File: src/rtl/word_demux.sv
// word_demux: buffered 1-to-2 word distributor.
//   One WIDTH-bit word per cycle enters on a valid/ready input and is steered
//   by in_sel into channel A (sel=1) or channel B (sel=0). Each channel owns a
//   DEPTH-entry FIFO with its own valid/ready output, so a stalled consumer on
//   one channel never blocks the other.
// Ports:
//   clk, rst_n                  clock, async active-low reset
//   in_valid/in_ready/in_sel/in_data   input handshake and routing select
//   a_valid/a_ready/a_data/a_level     channel A head and occupancy
//   b_valid/b_ready/b_data/b_level     channel B head and occupancy

// Per-channel FIFO lane.
module word_demux_fifo #(
  parameter int WIDTH = 32,
  parameter int DEPTH = 2,
  parameter int LW    = $clog2(DEPTH+1),
  parameter int PW    = $clog2(DEPTH)
) (
  input  logic             clk,
  input  logic             rst_n,
  input  logic             push,
  input  logic [WIDTH-1:0] wdata,
  input  logic             ready,
  output logic             valid,
  output logic [WIDTH-1:0] data,
  output logic [LW-1:0]    level,
  output logic             full
);
  logic [DEPTH-1:0][WIDTH-1:0] mem;
  logic [PW-1:0]               wr_ptr, rd_ptr;
  logic                        pop;

  assign valid = (level != '0);
  assign full  = (level == LW'(DEPTH));
  // Empty-gating keeps the head at zero after reset without clearing memory.
  assign data  = valid ? mem[rd_ptr] : '0;
  assign pop   = valid & ready;

  always_ff @(posedge clk or negedge rst_n) begin
    if (!rst_n) begin
      wr_ptr <= '0;
      rd_ptr <= '0;
      level  <= '0;
    end else begin
      if (push) wr_ptr <= wr_ptr + 1'b1;  // DEPTH is a power of two: wraps naturally
      if (pop)  rd_ptr <= rd_ptr + 1'b1;
      case ({push, pop})
        2'b10:   level <= level + 1'b1;
        2'b01:   level <= level - 1'b1;
        default: level <= level;
      endcase
    end
  end

  // Storage needs no reset: nothing is visible until level says so.
  always_ff @(posedge clk) begin
    if (push) mem[wr_ptr] <= wdata;
  end
endmodule

module word_demux #(
  parameter int WIDTH = 32,
  parameter int DEPTH = 2
) (
  input  logic                       clk,
  input  logic                       rst_n,
  input  logic                       in_valid,
  output logic                       in_ready,
  input  logic                       in_sel,
  input  logic [WIDTH-1:0]           in_data,
  output logic                       a_valid,
  input  logic                       a_ready,
  output logic [WIDTH-1:0]           a_data,
  output logic [$clog2(DEPTH+1)-1:0] a_level,
  output logic                       b_valid,
  input  logic                       b_ready,
  output logic [WIDTH-1:0]           b_data,
  output logic [$clog2(DEPTH+1)-1:0] b_level
);
  localparam int NUM_LANES = 2;   // lane 1 = A, lane 0 = B, matching in_sel
  localparam int LW        = $clog2(DEPTH+1);

  logic [NUM_LANES-1:0]            push, rdy, vld, full;
  logic [NUM_LANES-1:0][WIDTH-1:0] dat;
  logic [NUM_LANES-1:0][LW-1:0]    lvl;

  // Full blocks the input even if a pop frees a slot this cycle: in_ready
  // depends only on registered level and in_sel.
  assign in_ready = ~full[in_sel];
  assign rdy      = {a_ready, b_ready};

  for (genvar l = 0; l < NUM_LANES; l++) begin : g_lane
    assign push[l] = in_valid & ~full[l] & (in_sel == l[0]);
    word_demux_fifo #(.WIDTH(WIDTH), .DEPTH(DEPTH)) u_fifo (
      .clk   (clk),
      .rst_n (rst_n),
      .push  (push[l]),
      .wdata (in_data),
      .ready (rdy[l]),
      .valid (vld[l]),
      .data  (dat[l]),
      .level (lvl[l]),
      .full  (full[l])
    );
  end

  assign a_valid = vld[1];
  assign a_data  = dat[1];
  assign a_level = lvl[1];
  assign b_valid = vld[0];
  assign b_data  = dat[0];
  assign b_level = lvl[0];
endmodule

File: config.mk
export PLATFORM = asap7
export DESIGN_NAME = word_demux
export DESIGN_NICKNAME = d
export VERILOG_FILES = /design/src/rtl/word_demux.sv
export SDC_FILE = /design/constraint.sdc
export NUM_CORES = 1
export LEC_CHECK = 0
export BUFFER_PORTS_ARGS = -buffer_cell BUFx3_ASAP7_75t_R
export CELL_PAD_IN_SITES_DETAIL_PLACEMENT = 1
export CELL_PAD_IN_SITES_GLOBAL_PLACEMENT = 2
export CORE_MARGIN = 3
export CORE_UTILIZATION = 34
export CORNER = TC
export CTS_BUF_LIST = BUFx4_ASAP7_75t_R BUFx8_ASAP7_75t_R
export CTS_CLUSTER_DIAMETER = 20
export DETAILED_ROUTE_END_ITERATION = 16
export MAX_ROUTING_LAYER = M5
export PLACE_DENSITY_LB_ADDON = 0.2
export SETUP_SLACK_MARGIN = 50.0
export SYNTH_ARGS = -nofsm -noshare
export SYNTH_HDL_FRONTEND = slang
export SYNTH_SLANG_ARGS = --single-unit
File: constraint.sdc
# times in ps, capacitances in fF
create_clock -name clk -period 222 [get_ports clk]
set_input_delay 11.1 -clock clk [delete_from_list [all_inputs] [get_ports clk]]
set_output_delay 11.1 -clock clk [all_outputs]
set_load 1 [all_outputs]
File: asap7_excerpts/config.mk
# From asap7/config.mk (excerpt)
# A value set with ?= is a default, which the design's own settings replace.
export DONT_USE_CELLS          = *x1p*_ASAP7* *xp*_ASAP7*
export DONT_USE_CELLS          += SDF* ICG*
export IO_PLACER_H             ?= M4
export IO_PLACER_V             ?= M5
export MIN_ROUTING_LAYER       ?= M2
export MIN_CLK_ROUTING_LAYER   ?= M4
export MAX_ROUTING_LAYER       ?= M7
File: asap7_excerpts/tech.lef
# From asap7/lef/asap7_tech_1x_201209.lef (excerpt)
LAYER M1
  TYPE ROUTING ;
  DIRECTION VERTICAL ;
  PITCH 0.036 ;
  WIDTH 0.018 ;
END M1
LAYER M2
  TYPE ROUTING ;
  DIRECTION HORIZONTAL ;
  WIDTH 0.018 ;
  PITCH 0.045 0.036 ;
END M2
LAYER M3
  TYPE ROUTING ;
  DIRECTION VERTICAL ;
  PITCH 0.036 ;
  WIDTH 0.018 ;
END M3
LAYER M4
  TYPE ROUTING ;
  DIRECTION HORIZONTAL ;
  PITCH 0.048 ;
  WIDTH 0.024 ;
END M4
LAYER M5
  TYPE ROUTING ;
  DIRECTION VERTICAL ;
  PITCH 0.048 ;
  WIDTH 0.024 ;
END M5
LAYER M6
  TYPE ROUTING ;
  DIRECTION HORIZONTAL ;
  PITCH 0.064 ;
  WIDTH 0.032 ;
END M6
LAYER M7
  TYPE ROUTING ;
  DIRECTION VERTICAL ;
  PITCH 0.064 ;
  WIDTH 0.032 ;
  TYPE ROUTING ;
  DIRECTION VERTICAL ;
END M7
# From asap7/lef/asap7sc7p5t_28_R_1x_220121a.lef (excerpt)
SITE asap7sc7p5t
  CLASS CORE ;
  SIZE 0.054 BY 0.270 ;
END asap7sc7p5t
File: asap7_excerpts/setRC.tcl
# From asap7/setRC.tcl (excerpt)
# kohm/um and fF/um, for estimates until the routed wires are extracted.
set_layer_rc -layer M2 -resistance 4.62311E-02 -capacitance 1.84542E-01
set_layer_rc -layer M3 -resistance 3.63251E-02 -capacitance 1.53955E-01
set_layer_rc -layer M4 -resistance 2.03083E-02 -capacitance 1.89434E-01
set_layer_rc -layer M5 -resistance 1.93005E-02 -capacitance 1.71593E-01
set_layer_rc -layer M6 -resistance 1.18619E-02 -capacitance 1.76146E-01
set_layer_rc -layer M7 -resistance 1.25311E-02 -capacitance 1.47030E-01
set_wire_rc -signal -resistance 3.23151E-02 -capacitance 1.73323E-01
set_wire_rc -clock -resistance 5.13971E-02 -capacitance 1.44549E-01
File: asap7_excerpts/cells.lib
/* Excerpt of the cell library that the flow read, with its values unchanged. It holds, for a
   selection of cell families, the type with the most total area after synthesis of the first run.
   Some cells of the worst setup path after layout of the first run are included. Delay tables are
   given for some arcs of that path. The other tables are samples, cut to their first index points.
   All files have the units and conditions of the first. Everything else is left out. */
/* asap7/lib/NLDM/asap7sc7p5t_INVBUF_RVT_TT_nldm_220122.lib.gz */
library (asap7sc7p5t_INVBUF_RVT_TT_nldm_211120) {
  delay_model : table_lookup;
  capacitive_load_unit (1,ff);
  leakage_power_unit : "1pW";
  time_unit : "1ps";
  voltage_unit : "1V";
  input_threshold_pct_fall : 50;
  input_threshold_pct_rise : 50;
  nom_temperature : 25;
  nom_voltage : 0.7;
  output_threshold_pct_fall : 50;
  output_threshold_pct_rise : 50;
  slew_lower_threshold_pct_fall : 10;
  slew_lower_threshold_pct_rise : 10;
  slew_upper_threshold_pct_fall : 90;
  slew_upper_threshold_pct_rise : 90;
  operating_conditions (PVT_0P7V_25C) {
    process : 1;
    temperature : 25;
    voltage : 0.7;
  }
  lu_table_template (delay_template_7x7_x1) {
    variable_1 : input_net_transition;
    variable_2 : total_output_net_capacitance;
  }
  cell (BUFx3_ASAP7_75t_R) {
    area : 0.08748;
    pin (Y) {
      direction : output;
      function : "A";
      max_capacitance : 92.16;
      timing () {
        related_pin : "A";
        timing_sense : positive_unate;
        timing_type : combinational;
        cell_fall (delay_template_7x7_x1) {
          index_1 ("5, 10, 20, 40, 80, 160, 320");
          index_2 ("1.44, 2.88, 5.76, 11.52, 23.04, 46.08, 92.16");
          values ( \
            "16.6395, 18.8667, 22.6254, 29.2754, 41.9648, 67.0208, 116.975", \
            "18.3329, 20.5664, 24.3236, 30.9962, 43.6936, 68.7655, 118.733", \
            "22.0225, 24.2364, 27.9728, 34.4761, 47.1618, 72.2073, 122.171", \
            "28.2286, 30.5576, 34.4179, 41.1153, 53.6814, 78.6843, 128.637", \
            "36.802, 39.3076, 43.3931, 50.3196, 63.009, 88.0221, 137.98", \
            "48.5232, 51.374, 55.7983, 62.9923, 75.8811, 100.929, 150.946", \
            "64.3952, 67.6884, 72.6856, 80.5673, 93.6845, 118.575, 168.232" \
          );
        }
      }
    }
    pin (A) {
      direction : input;
      capacitance : 0.62959;
    }
  }
}
/* asap7/lib/NLDM/asap7sc7p5t_OA_RVT_TT_nldm_211120.lib.gz */
library (asap7sc7p5t_OA_RVT_TT_nldm_211120) {
  cell (OA211x2_ASAP7_75t_R) {
    area : 0.11664;
    leakage_power () {
      value : 158.446;
    }
    pin (Y) {
      direction : output;
      function : "(A1 * B * C) + (A2 * B * C)";
      max_capacitance : 92.16;
    }
    pin (A1) {
      direction : input;
      capacitance : 0.488092;
    }
    pin (A2) {
      direction : input;
      capacitance : 0.516908;
    }
    pin (B) {
      direction : input;
      capacitance : 0.393812;
    }
    pin (C) {
      direction : input;
      capacitance : 0.404454;
    }
  }
}
/* asap7/lib/NLDM/asap7sc7p5t_SEQ_RVT_TT_nldm_220123.lib */
library (asap7sc7p5t_SEQ_RVT_TT_nldm_220123) {
  power_lut_template (passive_power_template_7x1) {
    variable_1 : input_transition_time;
  }
  cell (DFFHQNx1_ASAP7_75t_R) {
    area : 0.2916;
    leakage_power () {
      value : 229.737;
    }
    pin (QN) {
      direction : output;
      function : "IQN";
      max_capacitance : 46.08;
    }
    pin (CLK) {
      direction : input;
      capacitance : 0.474736;
      internal_power () {
        when : "(!D * !QN)";
        fall_power (passive_power_template_7x1) {
          index_1 ("5, 10");
          values ( \
            "0.573837, 0.570405" \
          );
        }
      }
    }
    pin (D) {
      direction : input;
      capacitance : 0.558822;
    }
    ff (IQN,IQNN) {
      clocked_on : "CLK";
      next_state : "!D";
    }
  }
}
/* asap7/lib/NLDM/asap7sc7p5t_SIMPLE_RVT_TT_nldm_211120.lib.gz */
library (asap7sc7p5t_SIMPLE_RVT_TT_nldm_211120) {
  lu_table_template (delay_template_7x7_x1) {
    variable_1 : input_net_transition;
    variable_2 : total_output_net_capacitance;
  }
  power_lut_template (power_template_7x7_x1) {
    variable_1 : input_transition_time;
    variable_2 : total_output_net_capacitance;
  }
  cell (AND3x1_ASAP7_75t_R) {
    area : 0.08748;
    leakage_power () {
      value : 100.76;
    }
    pin (Y) {
      direction : output;
      function : "(A * B * C)";
      max_capacitance : 46.08;
    }
    pin (A) {
      direction : input;
      capacitance : 0.589755;
    }
    pin (B) {
      direction : input;
      capacitance : 0.553015;
    }
    pin (C) {
      direction : input;
      capacitance : 0.55229;
    }
  }
  cell (NAND2x1_ASAP7_75t_R) {
    area : 0.08748;
    leakage_power () {
      value : 91.2355;
    }
    pin (Y) {
      direction : output;
      function : "(!A) + (!B)";
      max_capacitance : 46.08;
      timing () {
        related_pin : "A";
        timing_sense : negative_unate;
        timing_type : combinational;
        cell_fall (delay_template_7x7_x1) {
          index_1 ("5, 10, 20, 40, 80, 160, 320");
          index_2 ("0.72, 1.44, 2.88, 5.76, 11.52, 23.04, 46.08");
          values ( \
            "7.47976, 9.5856, 13.7298, 21.9732, 38.4309, 71.3278, 137.124", \
            "8.81233, 10.9406, 15.108, 23.3538, 39.8414, 72.7334, 138.525", \
            "10.6367, 13.1409, 17.5877, 25.8649, 42.3261, 75.2554, 141.041", \
            "13.2224, 16.3091, 21.5071, 30.6774, 47.2905, 80.2345, 145.816", \
            "16.2852, 20.5129, 27.1652, 38.1793, 56.6533, 89.7456, 155.222", \
            "19.0939, 25.0875, 34.4201, 48.9438, 71.4605, 108.493, 174.931", \
            "19.7212, 28.5903, 42.0332, 62.3251, 92.2146, 137.981, 212.166" \
          );
        }
      }
      internal_power () {
        related_pin : "B";
        rise_power (power_template_7x7_x1) {
          index_1 ("5, 10, 20");
          index_2 ("0.72, 1.44");
          values ( \
            "0.193895, 0.201608", \
            "0.186267, 0.19231", \
            "0.178721, 0.183319" \
          );
        }
      }
    }
    pin (A) {
      direction : input;
      capacitance : 0.990183;
    }
    pin (B) {
      direction : input;
      capacitance : 0.990331;
    }
  }
}
Word-level counts from Yosys, hierarchy flattened
Index checks and enable logic that the tools add are counted.
Widths: inputs -> output; s select.
Operators by class
  order comparisons: 7
  equal/unequal tests: 6
  bitwise operators: 10
  reduce and logical (&&, ||, !) cells: 6
  $add $sub $neg: 8
  mux-type cells: 16
Operators by type and width (number)
  $mux 32: 8
  $bwmux 64: 2
  $demux 32 s1: 2
  $lt 1x2->1 const B: 5
  $eq 2x2->1 const B: 4
  $pmux 2 s2: 2
  $reduce_bool 2->1: 4
  $and 1x1->1: 6
  $add 1x1->1 const B: 4
  $add 2x1->2 const B: 2
  $eq 2x1->1 const B: 2
  $not 1->1: 4
  $sub 2x1->2 const B: 2
  $ge 1x1->1 const B: 2
  $logic_and 1x1->1: 2
  $mux 1: 2
Word-level totals
  register bits after elaboration: 136
  output and inout bits: 71

Depth between registers and ports, before layout
Gate-level depths: netlist of the first run.
  depth in word-level cells: 6
  mapped depth: 7
  mapped depth without buffers: 4

Modules after synthesis
From an unflattened synthesis of the first run, not the netlist that was laid out.
Unflattened totals
  cell total of the unflattened synthesis: 689
  area total of the unflattened synthesis: 89.419 µm²
By module, submodules not included
  word_demux_fifo: instances 2, area an instance 44.454 µm², cells each 341
  word_demux: instances 1, area an instance 0.510 µm², cells each 7

Worst setup path after synthesis of the first run
No wires, ideal clock.
  path type: register to register
  from: reg g_lane[1].u_fifo.level[1]
  to: reg g_lane[1].u_fifo.mem[32] in the netlist's numbering
  data required time: 204.0 ps
  slack: -10.6 ps
  cell stages (with the launch flop): 6
  data arrival time: 214.5 ps
  clock period less this slack: 232.6 ps
  cell sequence: DFFASRHQNx1 > INVx2 > AO211x2 > BUFx3 > BUFx3 > OA21x2
Between the ends
  cells in the longest elaborated chain, start to end: 4
RTL lines
  start: declaration: RTL line 26  | output logic [LW-1:0] level,
  start signal: assignment: RTL line 48  | 2'b10: level <= level + 1'b1;
  start signal: assignment: RTL line 49  | 2'b01: level <= level - 1'b1;
  start signal: assignment: RTL line 50  | default: level <= level;
  $eq 2x2->1: RTL line 34  | assign full = (level == LW'(DEPTH));
  $not 1->1: RTL line 93  | assign push[l] = in_valid & ~full[l] & (in_sel == l[0]);
  $and 1x1->1 (2 in series): RTL line 93
  end signal: indexed assignment: RTL line 57  | if (push) mem[wr_ptr] <= wdata;
  end: declaration: RTL line 29  | logic [DEPTH-1:0][WIDTH-1:0] mem;
No other way between the ends.
A chain may end at the register's enable or synchronous reset.

Worst setup path after layout of the first run
  from: reg g_lane[1].u_fifo.rd_ptr
  to: out a_data[29]
Between the ends
  cells in the longest elaborated chain, start to end: 3
RTL lines
  start: declaration: RTL line 30  | logic [PW-1:0] wr_ptr, rd_ptr;
  start signal: assignment: RTL line 46  | if (pop) rd_ptr <= rd_ptr + 1'b1;
  $mux 32 (not written as such) (2 in series): RTL line 36  | assign data = valid ? mem[rd_ptr] : '0;
  $mux 32: RTL line 36
  end: declaration: RTL line 73  | output logic [WIDTH-1:0] a_data,
No other way between the ends. The select of a mux whose other input is x is not followed.

Use of the excerpt's cells after synthesis of the first run
Cells by type
  DFFHQNx1: number 128, area 37.325 µm²
  NAND2x1: number 104, area 9.098 µm²
  OA211x2: number 67, area 7.815 µm²
  AND3x1: number 69, area 6.036 µm²
  BUFx3: number 12, area 1.050 µm²
  types not in the excerpt (22): number 340, area 30.079 µm²
  total: number 720, area 91.402 µm²

Cell delays on the worst setup path of the routed design of the first run
Extracted parasitics: loads include the wires, and delays are computed at the effective capacitance, not at the whole load.
Launch
  path type: register to output
  clock arrival at the launching flip-flop: 78.2 ps
Arc by arc
  DFFASRHQNx1: timing arc CLK -> QN, edge in and out rise -> rise, input wire delay 0.0 ps, input transition 17.0 ps, fanout 2, load capacitance 2.33 fF, cell delay 65.7 ps, arrival at the output 144.0 ps
  BUFx6f: timing arc A -> Y, edge in and out rise -> rise, input wire delay 0.2 ps, input transition 34.8 ps, fanout 8, load capacitance 13.96 fF, cell delay 29.8 ps, arrival at the output 174.0 ps
  BUFx6f: timing arc A -> Y, edge in and out rise -> rise, input wire delay 4.0 ps, input transition 30.0 ps, fanout 12, load capacitance 10.33 fF, cell delay 27.3 ps, arrival at the output 205.4 ps
  NAND2x1: timing arc A -> Y, edge in and out rise -> fall, input wire delay 0.8 ps, input transition 21.4 ps, fanout 1, load capacitance 0.77 fF, cell delay 11.0 ps, arrival at the output 217.2 ps
  OA211x2: timing arc C -> Y, edge in and out fall -> fall, input wire delay 0.1 ps, input transition 14.7 ps, fanout 1, load capacitance 0.77 fF, cell delay 38.3 ps, arrival at the output 255.6 ps
  BUFx3: timing arc A -> Y, edge in and out fall -> fall, input wire delay 0.1 ps, input transition 13.1 ps, fanout 1, load capacitance 1.52 fF, cell delay 19.5 ps, arrival at the output 275.2 ps
At the end point
  data arrival time: 275.4 ps
  data required time: 210.9 ps
  slack: -64.5 ps

==> impl_metrics.toml, run 1 <==
[clock_network]
cts_root_buf = "BUFx4"
clock-sinks = 136
clock_latency_ps = 80
clk_pin_slew_ps = 19
clk_path_buf_depth = 2
cts_buffers = 17
cts_tree = "done"
htree_levels = 4

[yosys]
ys_seq_area_frac = 0.442
synthCells = 720
syn_area_sq_um = 91.4
syn_area_per_cell_sq_um = 0.127
synth_top_area_share = 0.408
synthTopCellsByArea = "DFFHQNx1, NAND2x1, OA211x2"
synth.largest_area_cell = "DFFHQNx1"
yosysMostFrequentCell = "DFFHQNx1"
ys_warn_count = 1
synth_commonest_cells = "DFFHQNx1, NAND2x1, INVx1"
synth-seq-cells = 136
ys.flop_type = "DFFHQNx1"
synthDistinctLibCells = 27
async_reset_ff_frac = 0.0588

[grt]
grt_start_max_net_pins = 39
gr-total-overflow = 0
grt_pass1_vias = 7429
grt_pass1_wl_um = 4270
grt_use_total = 0.0880

[place]
gp_congestion = 0.549
place_ws_ps = -1.35
dp_hpwl_um = 1780
place_area_sq_um = 107
io_buffers = 108

[sta]
hold_violations = 0
period_share = 1.29
min_period_ps = 287
worst_slack_ps = -64.5
rsz0062_at_grt = "true"
maxSlewViolCount = 0
setup_viol = 204
fin_skew_ps = 6.13
hold_slack_ps = 4.62
worst_pin_slew_ps = 64.5
relSlewSlack = 0.798
max_freq_ghz = 3.49

[drt]
m2Wirelength_um = 1180
m3WireLength_um = 1420
drtAntennaViolNets = 0
drt-total-wl_um = 2950
drt_iter0_drc = 109
via_per_inst = 6.62
num_vias = 7634
remaining_drc_errors = 0
drt-wirelength-per-cell_um = 2.56
dr.pass1.iters = 4
routed-wl-m4_um = 246

[die]
fp.dieArea_sq_um = 502
die_h_um = 22.4
num_io_pins = 109
core-area_sq_um = 261
rows = 59
die_w_um = 22.4
initial_core_util = 0.351

[setup_path]
endpoint_kind = "output port"
arrival_ps = 275
path_cells = "BUFx6f, BUFx6f, NAND2x1, OA211x2, BUFx3"
path_buf_inv = 3
cp-start-kind = "flop"
crit_slowest_cell = "DFFASRHQNx1"
cp.required_ps = 211
critPathMaxStageDelay_ps = 66
cp_top_family = "buffers and inverters"
cp_max_fo = 12
crit_type = "reg2out"
cp_common_cell = "BUFx6f"

[pwr]
peakVddDrop_mv = 10.5
total_power_w = 0.00453
p_leak_nw = 130
pwr_density_cell_nw_per_um2 = 34000

[layout]
finish.utilization = 0.510
fillers = 1730
drive_gt1_frac = 0.584
syn_to_final_growth_pct = 45.6
layout.nets = 1061
final_cell_area_sq_um = 133
num_antenna_cells = 0

[run_status]
violations = "negative setup slack"
status = "finished with violations"

[worst_hold_path]
min_path_type = "in2reg"

[run]
maxCapViolCount = 0
-- flip-flops by register name (all words and copies together), names as in the netlist --
register              flops
g_lane.u_fifo.rd_ptr      2
g_lane.u_fifo.mem       128
g_lane.u_fifo.wr_ptr      2
g_lane.u_fifo.level       4
-- per-stage QoR --
stage	setup TNS (ps)	instances
after floorplan	-572	727
after global routing	-10048	1154
final	-8657	1154
after CTS	-6894	1139
after global placement	0	933
after detailed placement	-3.84	933
-- cells in the final DEF, fill, tap and decap left out, types with 2 or more instances in the layout --
master       instances
NAND2x2             42
BUFx12f             20
BUFx4f               7
INVx1              100
DFFASRHQNx1          8
INVx2                3
AND2x2               3
AO32x1               2
BUFx8               18
NOR2x2              29
INVx4                7
AO21x2              55
INVx5                2
DFFHQNx1           128
BUFx2              116
OA211x2             68
NOR2x1               4
TIEHIx1              8
INVx3                4
AND3x1              69
OR3x1                2
NAND2x1             62
BUFx4                4
BUFx6f              62
OA21x2              33
BUFx3              125
AO21x1              46
XNOR2x2              3
-- worst paths after layout --
path	startpoint	end	slack [ps]	depth (start not counted)
worst min-delay path	in_valid	g_lane[0].u_fifo.level[0]	5	5
worst max-delay path	g_lane[1].u_fifo.rd_ptr	a_data[29]	-65	5
worst min register to register	g_lane[0].u_fifo.mem[36]	g_lane[0].u_fifo.mem[36]	65	2
min in group asynchronous	rst_n	g_lane[0].u_fifo.rd_ptr	18	7
worst max register to register	g_lane[1].u_fifo.level[0]	g_lane[1].u_fifo.mem[37]	-54	8
max in group asynchronous	rst_n	g_lane[0].u_fifo.wr_ptr	155	8
-- worst min-delay path: cells and delay by family --
kind,cells,cell delay (ps)
AND/OR/NAND/NOR,1,17
AO/OA/AOI/OAI,2,37
buffers and inverters,2,35
-- repair_timing --
item / CTS / global route
hold buffers: 116 / 0
resized for setup: 123 / 43
endpoints found under the hold margin: 143 / 0
setup endpoints to repair: 207 / 207
setup buffers: 27 / 11
gates cloned: 31 / 4
pin swaps: 13 / 14
-- cells by family (layout without fill, tap and decap cells) --
group,Yosys count,count (layout),share of synthesized area
simple gates,213,213,0.204
compound gates,205,206,0.234
buf+inv,161,469,0.112
flops,136,136,0.442
xor+xnor,4,4,0.00702
other cells,1,8,0.000479
-- report_power, final --
| part | internal (W) | switching [W] | total [W] | leakage [nW] |
|---|---|---|---|---|
| clock network | 0.000317 | 0.000299 | 0.000616 | 5.68 |
| logic | 0.00130 | 0.000920 | 0.00222 | 93.9 |
| registers | 0.00139 | 0.000297 | 0.00169 | 30.7 |
-- cell type report --
| type | count | area, sq um | share of cell area |
|---|---|---|---|
| multi-input cells | 423 | 45.0 | 0.338 |
| well taps | 118 | 3.44 | 0.0259 |
| flip-flops and latches | 136 | 40.4 | 0.303 |
| clock inverters | 11 | 0.904 | 0.00679 |
| inverters | 105 | 4.75 | 0.0357 |
| repair buffers | 332 | 34.8 | 0.262 |
| clock buffers | 21 | 3.46 | 0.0260 |
| tie cells | 8 | 0.350 | 0.00263 |
-- layer usage --
layer	part of all wire	vias up	GRT usage
M1	-	2962	-
M2	0.40	4252	0.149
M3	0.48	337	0.135
M4	0.083	83	0.0237
M5	0.035	0	0.0199
M6	0	0	-
M7	0	-	-
Power figures use the tool's default switching activity.
==> inputs of run 2 (changes only) <==
- ABC_AREA: not set -> 1
- CAP_MARGIN: not set -> 0
- CORE_UTILIZATION: 34 -> 37
- SLEW_MARGIN: not set -> 15
==> run 2 against run 1 <==
The flow still finishes with violations (negative setup slack). Sequential power is 12% lower. Die area is 17% higher. Utilization is 2.7 points higher. Worst hold slack worse by 0.34 ps. Combinational power is 50% higher. Final area is 31% higher. Critical endpoint is now a_data[6].
==> impl_metrics.toml, run 2 <==
[run_status]
status = "finished with violations"
violations = "negative setup slack"

[setup_path]
arrival_ps = 284
cp_top_family = "flip-flops"
endpoint_kind = "output port"
crit_type = "reg2out"
path_buf_inv = 2
r2r_setup_slack_ps = -72
r2r_cells = 10
cp_max_fo = 7
timing.rr.start = "g_lane[1].u_fifo.level[0]"
crit_slowest_cell = "DFFASRHQNx1"
cp-start-kind = "flop"
cp_common_cell = "OA21x2"
critPathMaxStageDelay_ps = 72
path_cells = "NAND2x2, BUFx6f, OA21x2, OA21x2, BUFx3"
r2r_end = "g_lane[1].u_fifo.mem[14]"
cp.required_ps = 211

[place]
place_area_sq_um = 136
place_ws_ps = -11.2
dp_cells = 1138
dp_hpwl_um = 2090
io_buffers = 108
gp_congestion = 0.567

[layout]
largest_reg_flops = 128
syn_to_final_growth_pct = 41.5
fillers = 2063
reg_top3 = "g_lane.u_fifo.mem: 128 flops, g_lane.u_fifo.level: 4 flops"
final_cell_mix = "INVx1, OA21x2, OAI21x1"
regMostFlops = "g_lane.u_fifo.mem"
layout.nets = 1205
num_antenna_cells = 0
seqCellArea_sq_um = 40.4
layout.cells.non_filler = 1312
final_common_cell = "INVx1"
finish.utilization = 0.537
drive_gt1_frac = 0.569
multiInputGateArea_sq_um = 81.8
final_cell_area_sq_um = 174

[pwr]
peakVddDrop_mv = 11.5
seqPwrFrac = 0.273
swShare = 0.417
p_leak_nw = 157
clkPwrFrac = 0.114
pwr_density_cell_nw_per_um2 = 31200
combPwrFrac = 0.612
switchingPower_w = 0.00227
p_int_w = 0.00317

[yosys]
ys_warn_count = 1
synthCells = 901
synth_commonest_cells = "INVx1, OA21x2, OAI21x1"
syn_area_sq_um = 123
yosysMostFrequentCell = "INVx1"
async_reset_ff_frac = 0.0588
syn_area_per_cell_sq_um = 0.137
ys_seq_area_frac = 0.328
synth.largest_area_cell = "DFFHQNx1"
synth-seq-cells = 136
ys.flop_type = "DFFHQNx1"
synth_top_area_share = 0.303
synthTopCellsByArea = "DFFHQNx1, NAND3x1, OAI21x1"
synthDistinctLibCells = 23

[sta]
period_share = 1.33
maxSlewViolCount = 0
worst_slack_ps = -73.1
rsz0062_at_grt = "true"
max_freq_ghz = 3.39
fin_skew_ps = 4.80
min_period_ps = 295
hold_violations = 0
worst_pin_slew_ps = 156
relSlewSlack = 0.511
setup_viol = 203
setup-tns-final_ps = -10418

[drt]
dr.pass1.iters = 4
drt-wirelength-per-cell_um = 2.45
remaining_drc_errors = 0
drtAntennaViolNets = 0
routed-wl-m4_um = 196
num_vias = 8597
m3WireLength_um = 1580
drt_iter0_drc = 62
via_per_inst = 6.55
top_layer = "M5"
drt-total-wl_um = 3210
m2Wirelength_um = 1330

[clock_network]
clk_path_buf_depth = 2
cts_root_buf = "BUFx4"
cts_buffers = 17
htree_levels = 4
clock-sinks = 136
clock_latency_ps = 79
cts_tree = "done"
clk_pin_slew_ps = 17

[grt]
grt_use_total = 0.0849
gr-total-overflow = 0
grt_pass1_wl_um = 4810
grt_pass1_vias = 8327
grt_start_max_net_pins = 66

[die]
num_io_pins = 109
rows = 66
die_w_um = 24.2
fp.dieArea_sq_um = 588
core-area_sq_um = 324
die_h_um = 24.2
initial_core_util = 0.380

[worst_hold_path]
holdPathStages = 6
min_path_type = "in2reg"
min_delay_worst_endpoint = "g_lane[1].u_fifo.level[1]"
hold_start = "in_sel"

[run]
maxCapViolCount = 0
[run 2: changes by cell type after synthesis, sizes merged, moves of 37 or more]
cell	before	now
AO21	101	1
INV	105	142
NAND2	104	141
OA211	67	0
AND3	69	1
OAI21	0	129
NAND3	0	128
OA21	33	131
[run 2: cell type report]
class                           count  area share
Timing Repair Buffer              313       0.213
Inverter                          142      0.0368
Sequential cell                   136       0.232
Clock inverter                     11     0.00510
Tie cell                            8     0.00201
Multi-Input combinational cell    549       0.469
Tap cell                          132      0.0221
Clock buffer                       21      0.0198
[run 2: per-stage QoR]
| step | power [W] | hold WS [ps] |
|---|---|---|
| floorplan | 0.00370 | -10.1 |
| global placement | 0.00435 | 10.3 |
| detailed placement | 0.00436 | 11.4 |
| CTS | 0.00526 | 0.521 |
| global route | 0.00567 | 2.21 |
| finish | 0.00544 | 4.28 |
[run 2: repair_timing]
action / in CTS / in global routing
pin swaps: 55 / 63
hold endpoints to repair: 142 / 1
resized for setup: 155 / 99
endpoints found under the setup margin: 207 / 207
cloned: 17 / 3
hold buffers: 82 / 1
setup buffers: 28 / 11
[run 2: logic make-up (layout without fill, tap and decap cells)]
| family | Yosys count | in the layout | share of synthesized area |
|---|---|---|---|
| simple gates | 281 | 281 | 0.306 |
| compound gates | 263 | 263 | 0.233 |
| buf+inv | 215 | 487 | 0.126 |
| flops | 136 | 136 | 0.328 |
| xor+xnor | 5 | 5 | 0.00651 |
| other cells | 1 | 8 | 0.000355 |
[run 2: worst max-delay path by stage]
stage                                    end  cells after the start                 startpoint
floorplan           g_lane[1].u_fifo.mem[45]                      7  g_lane[1].u_fifo.level[0]
global placement     g_lane[0].u_fifo.mem[6]                      7  g_lane[0].u_fifo.level[1]
detailed placement  g_lane[0].u_fifo.mem[39]                      7  g_lane[0].u_fifo.level[1]
finish                             a_data[6]                      5  g_lane[1].u_fifo.level[0]
global route                        in_ready                      7  g_lane[1].u_fifo.level[1]
CTS                                a_data[6]                      5  g_lane[1].u_fifo.level[1]
[run 2: worst reg2reg max path, stage delays in order, from the launching register on]
cell	delay, ps
DFFASRHQNx1	72
BUFx3	32
INVx3	12
NOR2x2	12
BUFx3	20
BUFx6f	17
NOR2x2	30
BUFx6f	31
BUFx16f	27
NAND3x2	14
NAND2x2	13
[run 2: power groups by stage]
stage / logic (W) / registers [W] / clock network, W
finish: 0.00333 / 0.00149 / 0.000621
floorplan: 0.00219 / 0.00151 / 0
CTS: 0.00314 / 0.00149 / 0.000630
global placement: 0.00283 / 0.00152 / 0
global route: 0.00352 / 0.00150 / 0.000651
detailed placement: 0.00284 / 0.00152 / 0
[run 2: per-layer routing]
layer / GRT usage / vias to the layer above
M7: - / -
M2: 0.148 / 4920
M3: 0.129 / 274
M4: 0.0213 / 83
M5: 0.0172 / 0
M6: - / 0
M1: - / 3320
==> inputs of run 3 (changes only) <==
- SETUP_SLACK_MARGIN: 50.0 -> 40.0
==> run 3 against run 2 <==
The run still ends with negative setup slack unresolved. Clock-buffer cell count decreased by 1. Die area unchanged. Cell count about the same. Worst hold slack improved by 2.4 ps. Combinational power about the same. Clock power decreased by 2%. Clock skew increased by 0.25 ps. Sequential share of layout area decreased by 0.15 points. Sequential power about the same. Sequential cell count unchanged. Critical path depth decreased by 2. Largest cell class unchanged. Largest power group unchanged.
==> impl_metrics.toml, run 3 (same netlist as run 2, synthesis figures left out) <==
[run_status]
status = "finished with violations"
violations = "negative setup slack"

[pwr]
p_int_w = 0.00317
swShare = 0.419
combPwrFrac = 0.615
clkPwrFrac = 0.111
seqPwrFrac = 0.273
pwr_density_cell_nw_per_um2 = 31100
peakVddDrop_mv = 18.2
p_leak_nw = 158
switchingPower_w = 0.00228

[drt]
remaining_drc_errors = 0
via_per_inst = 6.59
dr.pass1.iters = 2
drtAntennaViolNets = 0
drt-wirelength-per-cell_um = 2.53
m3WireLength_um = 1640
num_vias = 8634
drt_iter0_drc = 77
routed-wl-m4_um = 198
drt-total-wl_um = 3320
m2Wirelength_um = 1370

[layout]
layout.cells.non_filler = 1311
regMostFlops = "g_lane.u_fifo.mem"
seqCellArea_sq_um = 40.4
num_antenna_cells = 0
drive_gt1_frac = 0.573
largest_reg_flops = 128
final_cell_mix = "INVx1, OA21x2, OAI21x1"
fillers = 2037
multiInputGateArea_sq_um = 82.9
reg_top3 = "g_lane.u_fifo.mem: 128 flops, g_lane.u_fifo.level: 4 flops"
final_cell_area_sq_um = 175
layout.nets = 1205
syn_to_final_growth_pct = 42.4
final_common_cell = "INVx1"

[grt]
gr-total-overflow = 0
grt_start_max_net_pins = 66
grt_pass1_wl_um = 4890
grt_pass1_vias = 8256
grt_use_total = 0.0870

[die]
die_h_um = 24.2
die_w_um = 24.2
initial_core_util = 0.380
fp.dieArea_sq_um = 588
num_io_pins = 109
core-area_sq_um = 324
rows = 66

[sta]
rsz0062_at_grt = "true"
hold_violations = 0
min_period_ps = 310
setup_viol = 204
fin_skew_ps = 5.05
max_freq_ghz = 3.23
maxSlewViolCount = 0
worst_slack_ps = -87.7
period_share = 1.40
relSlewSlack = 0.00683
worst_pin_slew_ps = 318

[clock_network]
clk_path_buf_depth = 2
cts_tree = "done"
htree_levels = 4
cts_buffers = 17
clock_latency_ps = 80
clock-sinks = 136
cts_root_buf = "BUFx4"
clk_pin_slew_ps = 20

[setup_path]
timing.rr.start = "g_lane[1].u_fifo.wr_ptr"
cp-startpoint = "g_lane[1].u_fifo.wr_ptr"
endpoint_kind = "flop"
cp.required_ps = 294
cp_max_fo = 64
cp-start-kind = "flop"
arrival_ps = 382
crit_type = "reg2reg"

[worst_hold_path]
hold_start = "in_data[16]"
min_path_type = "in2reg"

[place]
gp_congestion = 0.555
dp_hpwl_um = 2070
io_buffers = 108
place_area_sq_um = 135
dp_cells = 1126

[run]
maxCapViolCount = 0
run 3: cell types whose count changed in the layout (fill, tap and decap cells not counted), moves of 2 or more:
cell	delta
NAND3x2	+7
NAND3x1	-7
BUFx2	+5
INVx3	+3
BUFx12f	+2
BUFx16f	+2
INVx4	-3
BUFx6f	-14
INVx2	-2
BUFx4f	+3
run 3: worst paths after layout:
kind | endpoint | slack (ps) | cells past startpoint
min in group asynchronous | g_lane[0].u_fifo.rd_ptr | 10 | 6
max in group asynchronous | g_lane[0].u_fifo.level[1] | 187 | 6
min | g_lane[0].u_fifo.mem[16] | 7 | 5
min reg2reg | g_lane[0].u_fifo.mem[17] | 61 | 3
max | g_lane[1].u_fifo.mem[28] | -88 | 3
max reg2reg | g_lane[1].u_fifo.mem[28] | -88 | 3
run 3: per-layer routing:
layer  vias to the layer above  global-route usage  share of wire
M7                           -                   -              0
M6                           0                   -              0
M5                           0              0.0163          0.032
M4                          82              0.0183          0.060
M3                         270               0.136           0.50
M2                        4973               0.152           0.41
M1                        3309                   -              -
run 3: critical path, cell delays in order (launching register included):
cell and delay (ps):
DFFASRHQNx1 78, BUFx24 46, NAND3x2 69, NAND2x2 12
run 3: power by group through the flow:
stage               Sequential, W  Clock (W)  Combinational (W)
floorplan                 0.00151          0            0.00219
global placement          0.00152          0            0.00282
detailed placement        0.00152          0            0.00283
CTS                       0.00149   0.000618            0.00319
global route              0.00150   0.000640            0.00353
finish                    0.00149   0.000607            0.00335
run 3: cell type report:
type | count | share of cell area
Multi-Input combinational cell | 550 | 0.473
Sequential cell | 136 | 0.230
Timing Repair Buffer | 312 | 0.213
Inverter | 142 | 0.0367
Tap cell | 132 | 0.0220
Clock buffer | 20 | 0.0187
Clock inverter | 11 | 0.00532
Tie cell | 8 | 0.00200
run 3: metrics by stage:
step	hold slack, ps	utilization	setup TNS (ps)	worst slack (ps)	power [W]
4_1_cts	1.12	0.505	-8089	-74.7	0.00529
5_1_grt	2.41	0.541	-10665	-85.0	0.00567
3_5_place_dp	10.4	0.416	-702	-13.4	0.00435
6_report	6.73	0.541	-9530	-87.7	0.00545
2_1_floorplan	-10.1	-	-460	-5.96	0.00370
3_3_place_gp	10.7	0.416	-405	-10.9	0.00434
run 3: repair_timing:
item / in CTS / in global routing
hold endpoints to repair: 142 / 2
endpoints found under the setup margin: 206 / 207
pin swaps: 33 / 34
setup buffers: 27 / 8
hold buffers: 85 / 2
resized for setup: 165 / 101
cloned: 27 / 5
